**config.mk**
```make
export PLATFORM = ihp-sg13g2
export DESIGN_NAME = uart_rx_flat
export DESIGN_NICKNAME = d
export VERILOG_FILES = /design/src/rtl/uart_pkg.sv /design/src/rtl/uart_rx_if.sv /design/src/rtl/uart_baud_tick.sv /design/src/rtl/uart_rx.sv /design/src/flat_wrapper.sv
export SDC_FILE = /design/constraint.sdc
export NUM_CORES = 1
export LEC_CHECK = 0
export ABC_CLOCK_PERIOD_IN_PS = 2300
export BUFFER_PORTS_ARGS = -buffer_cell sg13g2_buf_2
export CAP_MARGIN = 20
export CORE_UTILIZATION = 63
export CTS_CLUSTER_DIAMETER = 60
export DETAILED_ROUTE_END_ITERATION = 6
export PLACE_DENSITY_LB_ADDON = 0.1
export RECOVER_POWER = 25
export SLEW_MARGIN = 10
export SYNTH_ARGS = -nofsm -noshare
export SYNTH_HDL_FRONTEND = slang
export SYNTH_HIERARCHICAL = 1
export SYNTH_SLANG_ARGS = --single-unit
export TNS_END_PERCENT = 50
```
**constraint.sdc**
```tcl
create_clock -name CLK_50MHZ -period 2.3 [get_ports CLK_50MHZ]
set_input_delay 0.115 -clock CLK_50MHZ [delete_from_list [all_inputs] [get_ports CLK_50MHZ]]
set_output_delay 0.115 -clock CLK_50MHZ [all_outputs]
set_load 0.1 [all_outputs]
```
**src/rtl/uart_pkg.sv**
```systemverilog
// uart_pkg: shared UART types, oversampling constants and baud divider helper
package uart_pkg;
  typedef enum logic [2:0] {IDLE, START, DATA, STOP, WAIT_IDLE} state_t;
  localparam int OVERSAMPLE = 16;
  localparam int VOTE_LO = 7;
  localparam int VOTE_HI = 9;
  function automatic int calc_div(input longint clk_hz, input longint baud);
    return int'((clk_hz + baud * OVERSAMPLE / 2) / (baud * OVERSAMPLE));
  endfunction
endpackage

```
**src/rtl/uart_rx_if.sv**
```systemverilog
// uart_rx_if: receiver line and byte-strobe bundle; master = line driver/consumer, slave = receiver
interface uart_rx_if;
  logic       RXD;
  logic [7:0] DATA;
  logic       VALID;
  logic       FRAME_ERR;
  logic       BUSY;
  modport master (output RXD, input DATA, VALID, FRAME_ERR, BUSY);
  modport slave (input RXD, output DATA, VALID, FRAME_ERR, BUSY);
endinterface

```
**src/rtl/uart_baud_tick.sv**
```systemverilog
// uart_baud_tick: clk divider, one-cycle o_tick every DIV clocks, i_restart realigns phase to zero
module uart_baud_tick #(
  parameter int DIV = 27
) (
  input  logic clk,
  input  logic rst,
  input  logic i_restart,
  output logic o_tick
);
  localparam int W = (DIV > 2) ? $clog2(DIV) : 1;
  logic [W-1:0] r_cnt;
  assign o_tick = r_cnt == W'(DIV - 1);
  always_ff @(posedge clk) begin
    if (rst || i_restart) r_cnt <= '0;
    else r_cnt <= o_tick ? '0 : r_cnt + 1'b1;
  end
endmodule

```
**src/rtl/uart_rx.sv**
```systemverilog
// uart_rx: 8N1 receiver, 16x oversampling, 3-sample majority vote; ports CLK_50MHZ, RST, bus (RXD in; DATA, VALID, FRAME_ERR, BUSY out)
module uart_rx import uart_pkg::*; #(
  parameter int CLK_HZ     = 50000000,
  parameter int BAUD       = 115200,
  parameter int OVERSAMPLE = 16
) (
  input logic      CLK_50MHZ,
  input logic      RST,
  uart_rx_if.slave bus
);
  localparam int DIV = calc_div(CLK_HZ, BAUD);
  if (OVERSAMPLE != 16) begin : g_os_check
    $error("uart_rx: OVERSAMPLE must be 16");
  end
  state_t     r_state, w_next;
  logic [1:0] r_sync;
  logic       r_prev;
  logic [3:0] r_scnt;
  logic [2:0] r_idx;
  logic [7:0] r_shreg, r_data;
  logic [1:0] r_smp;
  logic       r_valid, r_ferr;
  logic       w_rxs, w_tick, w_fall, w_start, w_decide, w_wrap, w_vote, w_valid, w_ferr;
  assign w_rxs    = r_sync[1];
  assign w_fall   = r_prev & ~w_rxs;
  assign w_start  = (r_state == IDLE) & w_fall;
  // samples land as scnt steps onto 7, 8 and 9; the third is taken live at the decision
  assign w_decide = w_tick & (r_scnt == 4'(VOTE_HI - 1));
  assign w_wrap   = w_tick & (r_scnt == 4'd15);
  assign w_vote   = (r_smp[0] & r_smp[1]) | (r_smp[0] & w_rxs) | (r_smp[1] & w_rxs);
  uart_baud_tick #(.DIV(DIV)) u_tick (
    .clk      (CLK_50MHZ),
    .rst      (RST),
    .i_restart(w_start),
    .o_tick   (w_tick)
  );
  always_ff @(posedge CLK_50MHZ) begin
    if (RST) r_state <= IDLE;
    else r_state <= w_next;
  end
  always_comb begin
    w_next = r_state;
    case (r_state)
      IDLE:      w_next = w_fall ? START : IDLE;
      START:     w_next = (w_decide && w_vote) ? IDLE : w_wrap ? DATA : START;
      DATA:      w_next = (w_wrap && r_idx == 3'd7) ? STOP : DATA;
      STOP:      w_next = w_decide ? (w_vote ? IDLE : WAIT_IDLE) : STOP;
      WAIT_IDLE: w_next = w_rxs ? IDLE : WAIT_IDLE;
      default:   w_next = IDLE;
    endcase
  end
  always_comb begin
    w_valid  = (r_state == STOP) & w_decide & w_vote;
    w_ferr   = (r_state == STOP) & w_decide & ~w_vote;
    bus.BUSY = r_state != IDLE;
  end
  always_ff @(posedge CLK_50MHZ) begin
    if (RST) begin
      r_sync  <= 2'b11;
      r_prev  <= 1'b1;
      r_scnt  <= '0;
      r_idx   <= '0;
      r_smp   <= '0;
      r_shreg <= '0;
      r_data  <= '0;
      r_valid <= 1'b0;
      r_ferr  <= 1'b0;
    end else begin
      r_sync  <= {r_sync[0], bus.RXD};
      r_prev  <= w_rxs;
      r_valid <= w_valid;
      r_ferr  <= w_ferr;
      if (w_valid) r_data <= r_shreg;
      if (w_start) r_scnt <= '0;
      else if (w_tick) r_scnt <= r_scnt + 1'b1;
      if (w_tick && r_scnt == 4'(VOTE_LO - 1)) r_smp[0] <= w_rxs;
      if (w_tick && r_scnt == 4'(VOTE_LO)) r_smp[1] <= w_rxs;
      if (r_state == START) r_idx <= '0;
      else if (r_state == DATA && w_wrap) r_idx <= r_idx + 1'b1;
      if (r_state == DATA && w_decide) r_shreg[r_idx] <= w_vote;
    end
  end
  assign bus.DATA      = r_data;
  assign bus.VALID     = r_valid;
  assign bus.FRAME_ERR = r_ferr;
endmodule

```
**src/flat_wrapper.sv**
```systemverilog
// flat-port wrapper written by rule: the top's interface ports become plain ports
module uart_rx_flat import uart_pkg::*;
#(
  parameter int CLK_HZ     = 50000000,
  parameter int BAUD       = 115200,
  parameter int OVERSAMPLE = 16
)
  (CLK_50MHZ, RST, bus_RXD, bus_DATA, bus_VALID, bus_FRAME_ERR, bus_BUSY);
  uart_rx_if bus_i ();
  input logic CLK_50MHZ;
  input logic RST;
  input wire logic [$bits(bus_i.RXD)-1:0] bus_RXD;
  output wire logic [$bits(bus_i.DATA)-1:0] bus_DATA;
  output wire logic [$bits(bus_i.VALID)-1:0] bus_VALID;
  output wire logic [$bits(bus_i.FRAME_ERR)-1:0] bus_FRAME_ERR;
  output wire logic [$bits(bus_i.BUSY)-1:0] bus_BUSY;
  assign bus_i.RXD = bus_RXD;
  assign bus_DATA = bus_i.DATA;
  assign bus_VALID = bus_i.VALID;
  assign bus_FRAME_ERR = bus_i.FRAME_ERR;
  assign bus_BUSY = bus_i.BUSY;
  uart_rx #(.CLK_HZ(CLK_HZ), .BAUD(BAUD), .OVERSAMPLE(OVERSAMPLE)) u_core (.CLK_50MHZ(CLK_50MHZ), .RST(RST), .bus(bus_i));
endmodule
```
# Yosys cells after proc, flatten, opt, wreduce, memory -nomap -nowiden
# Cells that the tools add are included.
dict set report op_classes {
  add_sub_neg 3
  n_eq_ne 10
  n_reduce_logical 13
  bitwise 14
  muxes 11
  order_cmp 2
}
# op n
set ops {}
lappend ops {{3-bit case mux with 5 select lines} 1}
lappend ops {{3-bit 2-to-1 mux} 4}
lappend ops {{1-bit bitwise AND} 10}
lappend ops {{8-bit bitwise mux} 1}
lappend ops {{4-bit by 3-bit equality test with 1-bit output, second input constant} 2}
lappend ops {{4-bit equality test, second input constant} 2}
lappend ops {{1-bit logical AND} 7}
lappend ops {{3-bit by 2-bit equality test with 1-bit output, second input constant} 2}
lappend ops {{3-bit equality test, second input constant} 2}
lappend ops {{2-bit OR reduction} 3}
lappend ops {{5-bit by 1-bit adder with 5-bit output, second input constant} 1}
lappend ops {{5-bit equality test, second input constant} 1}
lappend ops {{4-bit by 1-bit adder with 4-bit output, second input constant} 1}
lappend ops {{3-bit by 4-bit < comparator with 1-bit output, second input constant} 1}
lappend ops {{3-bit by 1-bit adder with 3-bit output, second input constant} 1}
lappend ops {{1-bit demux with 3-bit select} 1}
lappend ops {{3-bit by 1-bit equality test with 1-bit output, second input constant} 1}
lappend ops {{3-bit by 1-bit greater-or-equal comparator with 1-bit output, second input constant} 1}
lappend ops {{3-bit zero test} 1}
lappend ops {{1-bit 2-to-1 mux} 3}
lappend ops {{3-bit nonzero test} 1}
lappend ops {{2-bit 2-to-1 mux} 1}
lappend ops {{1-bit NOT} 2}
lappend ops {{1-bit OR} 2}
lappend ops {{1-bit logical OR} 1}
dict set report word_totals {
  out_inout_bits 11
  regBits 38
  elab_cells 65
  in_bits 3
}

# Logic depth before layout (Yosys ltp)
# Gate-level depths: netlist of the first run.
dict set report depth {
  depth_word 6
  ltp_mapped 7
  depth_no_buf 6
}

# Modules after synthesis
# The synthesis of the first run kept the hierarchy.
# mod cells_each area_each_um2 instances seq_area_each_um2
set by_module_without_submodules {}
lappend by_module_without_submodules {uart_rx 154 2926.6 1 1616.6}
lappend by_module_without_submodules {uart_baud_tick 25 453.6 1 244.9}

# Worst setup path before layout of the first run
# OpenSTA, ideal clock, no wires.
dict set report synth_timing {
  path_type {register to register}
  from {reg u_core.u_tick.r_cnt[2]}
  to {reg u_core.r_shreg[0]}
  arrival_ns 1.209
  path_slack_ns 0.969
  path_stages_with_launch 7
  setup_ns 0.122
  n_path_buf 0
  period_less_slack_ns 1.331
  required_ns 2.178
  path_cell_list {dfrbpq_1 > nand2b_2 > nor3_2 > nor2b_2 > nand4_1 > nor4_1 > mux2_1}
}
dict set report synth_between {
  elab_chain_len 3
}
# item line
set synth_lines {}
lappend synth_lines {{start: declaration} uart_baud_tick.sv:11} ;# logic [W-1:0] r_cnt;
lappend synth_lines {{start signal: assignment} uart_baud_tick.sv:15} ;# else r_cnt <= o_tick ? '0 : r_cnt + 1'b1;
lappend synth_lines {{5-bit equality test} uart_baud_tick.sv:12} ;# assign o_tick = r_cnt == W'(DIV - 1);
lappend synth_lines {{net u_core.w_tick} uart_rx.sv:23} ;# logic w_rxs, w_tick, w_fall, w_start, w_decide, w_wrap, w_vote, w_valid, w_ferr;
lappend synth_lines {{1-bit bitwise AND} uart_rx.sv:28} ;# assign w_decide = w_tick & (r_scnt == 4'(VOTE_HI - 1));
lappend synth_lines {{1-bit logical AND} uart_rx.sv:80} ;# if (r_state == DATA && w_decide) r_shreg[r_idx] <= w_vote;
lappend synth_lines {{end signal: indexed assignment} uart_rx.sv:80}
lappend synth_lines {{end: declaration} uart_rx.sv:20} ;# logic [7:0] r_shreg, r_data;
# The timed path passes the listed nets, and every way through them passes these cells.
# A chain may end at the register's enable or synchronous reset.

# Final worst setup path of the first run
dict set report layout_timing {
  from {reg u_core.u_tick.r_cnt[2]}
  to {reg u_core.r_data[5] (netlist: u_core/bus.DATA[5])}
}
dict set report layout_between {
  elab_chain_len 4
}
# item line
set layout_lines {}
lappend layout_lines {{5-bit equality test} uart_baud_tick.sv:12}
lappend layout_lines {{net u_core.w_tick} uart_rx.sv:23}
lappend layout_lines {{1-bit bitwise AND} uart_rx.sv:28}
lappend layout_lines {{1-bit bitwise AND (2 in a row)} uart_rx.sv:53} ;# w_valid = (r_state == STOP) & w_decide & w_vote;
lappend layout_lines {{end signal: assignment} uart_rx.sv:73} ;# if (w_valid) r_data <= r_shreg;
lappend layout_lines {{end: declaration} uart_rx.sv:20}
# The timed path passes the listed nets, and every way through them passes these cells.

==> results.md, run 1 <==
- Clock Latency Late Sink: approximately 0.22 ns
- CTS tree: done
- Vias in the first global route: ~1400
- Clock slew at reported path FFs: 0.04 ns
- Cell variety after synth: 32
- Synth Warn #: 5
- TAP cells: 0
- Antenna cells: 0
- Min cycle time layout: roughly 1.6 ns
- Placed Area: approximately 0.0038 sq mm
- Clock Sinks: 38
- Max-fanout violation count: 0
- Post-synth top area cell: dfrbpq_1
- Hpwl dp: between 3000 and 4000 um
- DRC errors left: 0
- Dominant cells by area after synthesis: dfrbpq_1 55%, mux2_1 9.1%, nor2b_1 4.8%, nor3_1 2.7%, nand4_1 2.6%
- DR iter-0 viols: approximately 130
- Sum of negative setup slack: 0 ns
- Maximum VDD drop: between 3000 and 4000 uV
- Final ANT Viol Nets: 0
- Fin Hold WS: around 0.057 ns
- Cell count after synthesis: between 150 and 200
- Row Count: 19
- Die area: ~0.012 sq mm
- Height of the die: about 110 um
- Setup CP Type: reg2reg
- Peak Freq: between 600 and 700 MHz
- Num CTS Buffers: 9
- Hold_sp: bus_RXD
- Unrepaired setup endpoints after global routing: false
- FF+latch count, synth: 38
- CP max FO: 8
- Share of cells above drive strength 1: under 10%
- Placer Congestion: between 0.4 and 0.5
- Vias: 1303
- Via density: about 5.5
- Non-Filler Instances: between 200 and 250
- Register area share after synthesis: a little under three fifths
- CP Capture Type: register
- Slew @ Worst Pin: approximately 0.42 ns
- Crit start category: register
- Area of the core: around 0.0052 sq mm
- Top-area cell type share of the netlist area: a little under three fifths
- Final Instance Area: between 0.003 and 0.004 sq mm
- Main synth FF type: dfrbpq_1
- 1st-pass router iterations: 4
- Power Total: between 1 and 1.5 mW
- Setup violators final: 0
- Status: completed
- Post-DR wirelength/cell: slightly below 20 um
- Synth Area per Inst: ~19 sq um
- Most instantiated library cell after synthesis: dfrbpq_1
- Final Hold Fails: 0
- H-Tree Depth: 3
- R2r startpoint: u_core/u_tick/r_cnt[2]
- Post-CTS Hold Fix Bufs: 0
- Max-slew headroom: 83.06%
- Clk buf depth: 2
- Static leakage: 100.0 nW
- CTS root buf: buf_4
- Req. time, crit path: between 2 and 2.5 ns
- Final period util: approximately 69%
- Cell area after synthesis: 0.003380 sq mm
- Dpl cells: 228
- Fillers: ~250
- CP arrival: about 1.7 ns
- Initial Utilization: about 65%
- Min-delay worst type: in2reg
- Power per cell area: 314.4 mW/mm^2
- Largest net degree at the start of global routing: 9
- First-pass GRT wire length: 8020 um
- GRT Total Usage: about 6.2%
- Post-CTS Setup Bufs: 0
- GRT Residual Overflow: 0
- NumNets Final: around 240
- WL final: 4737 um
- IO Count: 14
- Worst Setup SP: u_core/u_tick/r_cnt[2]
- # resized after CTS: 0
- Synth cell count leaders: 38 x dfrbpq_1, 18 x nor2b_1, 17 x mux2_1, 12 x nor2_1, 10 x nor3_1
- Max-slew violation count: 0
- Layout area overhead: 14.81%
- Max Clock Skew: 0.007610 ns
- Port Buffer Count: 13
- Max cap viols: 0
- Die W: approximately 110 um
- Antenna violations before repair: 0
==> metal layers <==
layer   track usage (%)  vias to the layer above  wire (um)
Metal1                -                      728          -
Metal2            17.60                      554       2835
Metal3            8.358                       21       1804
Metal4                0                        0         97
Metal5                0                        -          0
==> metrics by stage <==
| stage | setup WS, ns | util (%) |
|---|---|---|
| floorplan | 0.9686 | - |
| global placement | 0.8246 | 71.71 |
| detailed placement | 0.7475 | 71.71 |
| CTS | 0.7204 | 74.41 |
| global route | 0.5496 | 74.07 |
| finish | 0.7125 | 74.07 |
==> kinds of logic (layout without fill, tap and decap cells) <==
group | count (synthesis) | in the layout | synth area share (%)
AOI/OAI and AO/OA | 12 | 12 | 3.863
xor gates and xnor gates | 10 | 10 | 4.294
buffers and inverters | 13 | 37 | 2.523
DFF | 38 | 38 | 55.07
muxes | 17 | 17 | 9.125
other | 2 | 38 | 0.4294
and+or+nand+nor | 87 | 87 | 24.69
==> flip-flops by register name, indices dropped and copies added, names as in the netlist <==
register	count
u_core/bus.DATA	8
u_core/r_shreg	8
u_core/u_tick/r_cnt	5
u_core/r_scnt	4
u_core/r_idx	3
u_core/r_state	3
u_core/r_smp	2
u_core/r_sync	2
u_core/bus.FRAME_ERR	1
u_core/bus.VALID	1
u_core/r_prev	1
==> report_power, final <==
group / internal, mW / switching (mW)
Clock: 0.146 / 0.140
Sequential: 0.895 / 0.00589
Combinational: 0.00948 / 0.0238
==> worst max-delay path, cell delays in order (launching register included) <==
cell	delay, ns
dfrbpq_1	0.22
nand2b_2	0.14
nor3_2	0.17
nor2b_2	0.21
and3_1	0.17
nand4_1	0.17
buf_1	0.22
mux2_1	0.18
==> layout by cell type (no fill, tap or decap), types with 3 or more instances in the layout <==
cell type  instances
inv_1              8
dfrbpq_1          38
nand2b_1           4
o21ai_1            4
buf_4              9
nand4_1            8
buf_2              3
xnor2_1            6
mux2_1            17
nor2b_1           18
nor2_1            12
nand2_1            9
buf_1             17
nand3_1            3
xor2_1             4
tiehi             38
nor4_1             5
nor3_1            10
or2_1              5
==> cell type report <==
type                            count  area (sq um)  share of cell area, %
Inverter                            6         32.66                 0.8415
Tie cell                           38         275.8                  7.106
Clock inverter                      2         10.89                 0.2805
Sequential cell                    38          1862                  47.97
Multi-Input combinational cell    126          1419                  36.56
Timing Repair Buffer               20         150.6                  3.880
Clock buffer                        9         130.6                  3.366
==> path summary, 6_finish.rpt <==
| kind | end | slack [ns] | cells past startpoint |
|---|---|---|---|
| hold / removal | u_core/r_sync[0] | 0.06 | 2 |
| setup reg to reg | u_core/bus.DATA[5] | 0.71 | 7 |
| hold reg to reg | u_core/r_sync[1] | 0.30 | 1 |
| setup / recovery | u_core/bus.DATA[5] | 0.71 | 7 |
Power figures use the tool's default switching activity.
==> inputs of run 2 (changes only) <==
--- a/config.mk
+++ b/config.mk
@@ -5,10 +5,10 @@
 export SDC_FILE = /design/constraint.sdc
 export NUM_CORES = 1
 export LEC_CHECK = 0
-export ABC_CLOCK_PERIOD_IN_PS = 2300
+export ABC_CLOCK_PERIOD_IN_PS = 1400
 export BUFFER_PORTS_ARGS = -buffer_cell sg13g2_buf_2
 export CAP_MARGIN = 20
-export CORE_UTILIZATION = 63
+export CORE_UTILIZATION = 53
 export CTS_CLUSTER_DIAMETER = 60
 export DETAILED_ROUTE_END_ITERATION = 6
 export PLACE_DENSITY_LB_ADDON = 0.1
==> constraint.sdc (replaced) <==
create_clock -name CLK_50MHZ -period 1.4 [get_ports CLK_50MHZ]
set_input_delay 0.07 -clock CLK_50MHZ [delete_from_list [all_inputs] [get_ports CLK_50MHZ]]
set_output_delay 0.07 -clock CLK_50MHZ [all_outputs]
set_load 0.1 [all_outputs]
==> results.md, run 2 (synthesis gave the netlist of run 1 again) <==
- Share of cells above drive strength 1: 11.11% (was 8.368%)
- PnR worst setup slack: 0.05120 ns (was 0.7125 ns)
- Worst-path cell with the longest stage delay: mux2_1 (was dfrbpq_1)
- Min-delay worst type: in2reg (unchanged)
- Layout area overhead: 19.43% (was 14.81%)
- Clock Sinks: 38 (unchanged)
- Unrepaired setup endpoints after global routing: true (was false)
- Largest net degree at the start of global routing: 9 (unchanged)
- Via density: 5.329 (was 5.452)
- Final period util: 96.34% (was 69.02%)
- Clock slew at reported path FFs: 0.04 ns (about the same)
- Setup violators final: 0 (unchanged)
- DR iter-0 viols: 83 (was 128)
- Status: completed (unchanged)
- CP max FO: 6 (was 8)
- Max-slew headroom: 82.90% (was 83.06%)
- WL final: 4784 um (was 4737 um)
- Worst path cell trace: nand2b_2, nor3_2, nor2b_2, nand4_1, buf_1, nor4_1, mux2_1 (was nand2b_2, nor3_2, nor2b_2, and3_1, nand4_1, buf_1, mux2_1)
- First-pass GRT wire length: 7941 um (was 8020 um)
- CTS tree: done (unchanged)
- Power per cell area: 499.3 mW/mm^2 (was 314.4 mW/mm^2)
- Maximum VDD drop: 3066 uV (was 3511 uV)
- DRC errors left: 0 (unchanged)
- Placed Area: 0.003837 sq mm (was 0.003758 sq mm)
- Switching power total: 0.2852 mW (was 0.1694 mW)
- Antenna cells: 0 (unchanged)
- R2R Setup Slk: 0.05 ns (was 0.71 ns)
- R2r worst-path depth: 7 (unchanged)
- Slew @ Worst Pin: 0.4288 ns (was 0.4247 ns)
- Max cap viols: 0 (unchanged)
- 1st-pass router iterations: 4 (unchanged)
- Commonest non-fill, non-tap cells in the layout: 38 x dfrbpq_1, 38 x tiehi, 24 x buf_1, 18 x nor2b_1, 17 x mux2_1 (was 38 x dfrbpq_1, 38 x tiehi, 18 x nor2b_1, 17 x buf_1, 17 x mux2_1)
- Die W: 114.9 um (was 108.3 um)
- Area of the core: 0.005988 sq mm (was 0.005240 sq mm)
- IO Count: 14 (unchanged)
- Flop pwr share: 73.2% (was 73.9%)
- Port Buffer Count: 13 (unchanged)
- Crit-path max cell delay: 0.20 ns (was 0.22 ns)
- Max Clock Skew: 0.004754 ns (was 0.007610 ns)
- Height of the die: 114.9 um (was 108.3 um)
- Max-fanout violation count: 0 (unchanged)
- Worst Setup SP: u_core/u_tick/r_cnt[2] (unchanged)
- CTS root buf: buf_4 (unchanged)
- Final Hold Fails: 0 (unchanged)
- Die area: 0.01319 sq mm (was 0.01172 sq mm)
- NumNets Final: 255 (was 242)
- Vias: 1343 (was 1303)
- Static leakage: 138.3 nW (was 100.0 nW)
- Final ANT Viol Nets: 0 (unchanged)
- Placer Congestion: 0.4450 (was 0.4747)
- CP Capture Type: register (unchanged)
- Num CTS Buffers: 9 (unchanged)
- Setup CP Type: reg2reg (unchanged)
- H-Tree Depth: 3 (unchanged)
- Cell Int Power: 1.730 mW (was 1.051 mW)
- Min cycle time layout: 1.349 ns (was 1.587 ns)
- Hpwl dp: 3695 um (was 3696 um)
- GRT Total Usage: 5.572% (was 6.168%)
- Initial Utilization: 56.45% (was 64.51%)
- TAP cells: 0 (unchanged)
- CP endpoint: u_core/r_shreg[4] (was u_core/bus.DATA[5])
- R2r endpoint: u_core/r_shreg[4] (was u_core/bus.DATA[5])
- DP Worst Slack: 0.05820 ns (was 0.7475 ns)
- Comb power frac: 3.2% (was 2.7%)
- R2r startpoint: u_core/u_tick/r_cnt[2] (unchanged)
- Hold path depth: 3 (was 2)
- Final Instance Area: 0.004037 sq mm (was 0.003881 sq mm)
- Vias in the first global route: 1370 (unchanged)
- Sw frac: 14.15% (was 13.88%)
- Antenna violations before repair: 0 (unchanged)
- Row Count: 20 (was 19)
- Post-DR wirelength/cell: 18.98 um (was 19.82 um)
- Clock Latency Late Sink: 0.22 ns (about the same)
- Req. time, crit path: 1.51 ns (was 2.40 ns)
- CP arrival: 1.46 ns (was 1.69 ns)
- Clk buf depth: 2 (unchanged)
- Crit start category: register (unchanged)
- Clock power share: 23.6% (was 23.4%)
- GRT Residual Overflow: 0 (unchanged)
- Peak Freq: 741.4 MHz (was 629.9 MHz)
- Max-slew violation count: 0 (unchanged)
run 2: worst min-delay path by stage:
stage | start | endpoint | slack (ns)
2_1_floorplan | RST | u_core/u_tick/r_cnt[2] | 0.13
3_3_place_gp | bus_RXD | u_core/r_sync[0] | 0.24
3_5_place_dp | bus_RXD | u_core/r_sync[0] | 0.24
4_1_cts | bus_RXD | u_core/r_sync[0] | 0.005
5_1_grt | RST | u_core/u_tick/r_cnt[2] | 0.20
6_report | RST | u_core/r_smp[0] | 0.18
run 2: layer usage:
metal   global-route usage [%]  wire (um)  up-vias  part of all wire (%)
Metal1                       -          -      757                     -
Metal2                   14.22       2782      576                    58
Metal3                   8.718       1978       10                    41
Metal4                       0         24        0                  0.50
Metal5                       0          0        -                     0
run 2: power by group through the flow:
| stage | combinational (mW) | sequential (mW) | clock, mW |
|---|---|---|---|
| finish | 0.0642 | 1.48 | 0.475 |
| global placement | 0.0586 | 1.49 | 0 |
| floorplan | 0.0415 | 1.50 | 0 |
| detailed placement | 0.0599 | 1.49 | 0 |
| CTS | 0.0610 | 1.48 | 0.495 |
| global route | 0.0729 | 1.47 | 0.534 |
run 2: cell type report:
| class | count | area, sq um |
|---|---|---|
| Clock buffer | 9 | 130.6 |
| Clock inverter | 2 | 10.89 |
| Fill cell | 292 | 1950 |
| Inverter | 6 | 32.66 |
| Multi-Input combinational cell | 126 | 1452 |
| Sequential cell | 38 | 1862 |
| Tie cell | 38 | 275.8 |
| Timing Repair Buffer | 33 | 274.0 |
run 2: per-stage QoR:
| stage | util [%] | setup TNS [ns] | total power [mW] | hold WS [ns] | cells |
|---|---|---|---|---|---|
| floorplan | - | 0 | 1.537 | 0.1287 | 215 |
| global placement | 64.09 | 0 | 1.552 | 0.2370 | 237 |
| detailed placement | 64.09 | 0 | 1.553 | 0.2394 | 237 |
| CTS | 66.45 | 0 | 2.032 | 0.004996 | 248 |
| global route | 67.42 | -0.2982 | 2.082 | 0.2016 | 252 |
| finish | 67.42 | 0 | 2.016 | 0.1792 | 252 |
run 2: repair_timing:
action                                  CTS  global route
endpoints found under the hold margin     0             1
endpoints found under the setup margin    0            12
gates resized for setup                   0             3
hold buffers                              0             1
setup buffers                             0             3
run 2: critical path: cells and delay by family, from the launching register on:
family / cells / cell delay, ns
simple gates: 5 / 0.70
mux: 1 / 0.20
flops: 1 / 0.18
buf+inv: 1 / 0.15
==> inputs of run 3 (changes only) <==
--- a/config.mk
+++ b/config.mk
@@ -6,11 +6,12 @@
 export NUM_CORES = 1
 export LEC_CHECK = 0
 export ABC_CLOCK_PERIOD_IN_PS = 1400
-export BUFFER_PORTS_ARGS = -buffer_cell sg13g2_buf_2
 export CAP_MARGIN = 20
-export CORE_UTILIZATION = 53
+export CORE_UTILIZATION = 57
+export CTS_BUF_LIST = sg13g2_buf_4
 export CTS_CLUSTER_DIAMETER = 60
 export DETAILED_ROUTE_END_ITERATION = 6
+export DONT_BUFFER_PORTS = 1
 export PLACE_DENSITY_LB_ADDON = 0.1
 export RECOVER_POWER = 25
 export SLEW_MARGIN = 10
==> results.md, run 3 (synthesis gave the netlist of run 1 again) <==
- Status: completed (unchanged)
- Row Count: 20 (unchanged)
- Metal2 WL: 3066 um (was 2782 um)
- Max cap viols: 0 (unchanged)
- Num CTS Buffers: 9 (unchanged)
- Max-slew violation count: 0 (unchanged)
- WL final: 5293 um (was 4784 um)
- Final Hold Fails: 0 (unchanged)
- Static leakage: 124.6 nW (was 138.3 nW)
- Antenna violations before repair: 0 (unchanged)
- Metal4 wire length: 163 um (was 24 um)
- GRT Residual Overflow: 0 (unchanged)
- Die W: 112.0 um (was 114.9 um)
- Clock Latency Late Sink: 0.23 ns (was 0.22 ns)
- Placer Congestion: 0.4466 (was 0.4450)
- DP Worst Slack: 0.04868 ns (was 0.05820 ns)
- Unrepaired setup endpoints after global routing: false (was true)
- Post-DR wirelength/cell: 21.17 um (was 18.98 um)
- Sum of negative setup slack: 0 ns (unchanged)
- 1st-pass router iterations: 4 (unchanged)
- Setup violators final: 0 (unchanged)
- Metal3 wire length: 2053 um (was 1978 um)
- Die area: 0.01255 sq mm (was 0.01319 sq mm)
- H-Tree Depth: 3 (unchanged)
- Share of cells above drive strength 1: 9.600% (was 11.11%)
- Power per cell area: 499.1 mW/mm^2 (was 499.3 mW/mm^2)
- Height of the die: 112.0 um (was 114.9 um)
- CTS root buf: buf_4 (unchanged)
- Crit start category: register (unchanged)
- Area of the core: 0.005770 sq mm (was 0.005988 sq mm)
- Largest net degree at the start of global routing: 21 (was 9)
- Clk buf depth: 2 (unchanged)
- Min cycle time layout: 1.328 ns (was 1.349 ns)
- Maximum VDD drop: 3381 uV (was 3066 uV)
- First-pass GRT wire length: 8344 um (was 7941 um)
- Clock slew at reported path FFs: 0.04 ns (about the same)
- Final ANT Viol Nets: 0 (unchanged)
- Vias in the first global route: 1385 (was 1370)
- Initial Utilization: 58.58% (was 56.45%)
- Final period util: 94.83% (was 96.34%)
- Max-slew headroom: 83.08% (was 82.90%)
- Hpwl dp: 3583 um (was 3695 um)
- CP max FO: 8 (was 6)
- NumNets Final: 253 (was 255)
- Via density: 5.616 (was 5.329)
- Clock Sinks: 38 (unchanged)
- Slew @ Worst Pin: 0.4243 ns (was 0.4288 ns)
- TAP cells: 0 (unchanged)
- DRC errors left: 0 (unchanged)
- Peak Freq: 753.2 MHz (was 741.4 MHz)
- Setup CP Type: reg2reg (unchanged)
- IO Count: 14 (unchanged)
- GRT Total Usage: 6.238% (was 5.572%)
- Antenna cells: 0 (unchanged)
- Max Clock Skew: 0.005962 ns (was 0.004754 ns)
- CTS tree: done (unchanged)
- PnR worst setup slack: 0.07236 ns (was 0.05120 ns)
- Post-Route Utilization: 70.25% (was 67.42%)
- Max-fanout violation count: 0 (unchanged)
- CP arrival: 1.43 ns (was 1.46 ns)
- Vias: 1404 (was 1343)
- CP Capture Type: register (unchanged)
- DR iter-0 viols: 99 (was 83)
- Req. time, crit path: 1.51 ns (about the same)
- Port Buffer Count: 0 (was 13)
- Layout area overhead: 19.91% (was 19.43%)
- Commonest non-fill, non-tap cells in the layout: 38 x dfrbpq_1, 38 x tiehi, 24 x buf_1, 18 x nor2b_1, 17 x mux2_1 (unchanged)
- Min-delay worst type: in2reg (unchanged)
==> run 3: worst max-delay path, cell delays in order (launching register included) <==
cell and delay, ns:
dfrbpq_1 0.18, nand2b_2 0.11, nor3_2 0.11, nor2b_2 0.16, and3_2 0.17, nand4_1 0.16, buf_4 0.16, mux2_1 0.14
==> run 3: stage by stage <==
stage | cells | cell area, sq um | power [mW] | hold slack, ns
after floorplan | 215 | 3642 | 1.537 | 0.1287
after global placement | 226 | 3727 | 1.538 | 0.1498
after detailed placement | 226 | 3727 | 1.540 | 0.1607
after CTS | 240 | 3917 | 2.024 | 0.005804
after global routing | 250 | 4053 | 2.088 | 0.009921
final | 250 | 4053 | 2.023 | 0.01343
==> run 3: repair_timing <==
action | CTS | global route
setup endpoints to repair | 0 | 13
endpoints found under the hold margin | 16 | 4
setup buffers | 0 | 6
resized for setup | 0 | 6
hold buffers | 3 | 2
==> run 3: final cells by class <==
cell class / count / area [sq um]
clock buffer: 9 / 130.6
clock inverter: 2 / 10.89
fill: 276 / 1716
inverter: 6 / 32.66
multi-input combinational: 126 / 1462
sequential: 38 / 1862
tie: 38 / 275.8
timing repair buffer: 31 / 279.4
==> run 3: worst paths after layout <==
check	start	endpoint	slack (ns)	depth (start not counted)
worst max-delay path	u_core/u_tick/r_cnt[2]	u_core/bus.DATA[2]	0.07	7
worst max register to register	u_core/u_tick/r_cnt[2]	u_core/bus.DATA[2]	0.07	7
worst min-delay path	RST	u_core/bus.DATA[7]	0.01	2
worst min register to register	u_core/r_sync[0]	u_core/r_sync[1]	0.30	1
==> run 3: report_power, final <==
group,total (mW),switching [mW],internal [mW]
logic,0.0645,0.0413,0.0232
registers,1.48,0.00571,1.47
clock network,0.482,0.242,0.240
total,2.02,0.289,1.73
==> run 3: per-layer routing <==
metal / GRT usage (%) / vias up / part of all wire [%]
Metal5: 0 / - / 0.19
Metal4: 0 / 4 / 3.1
Metal3: 8.297 / 40 / 39
Metal2: 17.91 / 609 / 58
Metal1: - / 751 / -
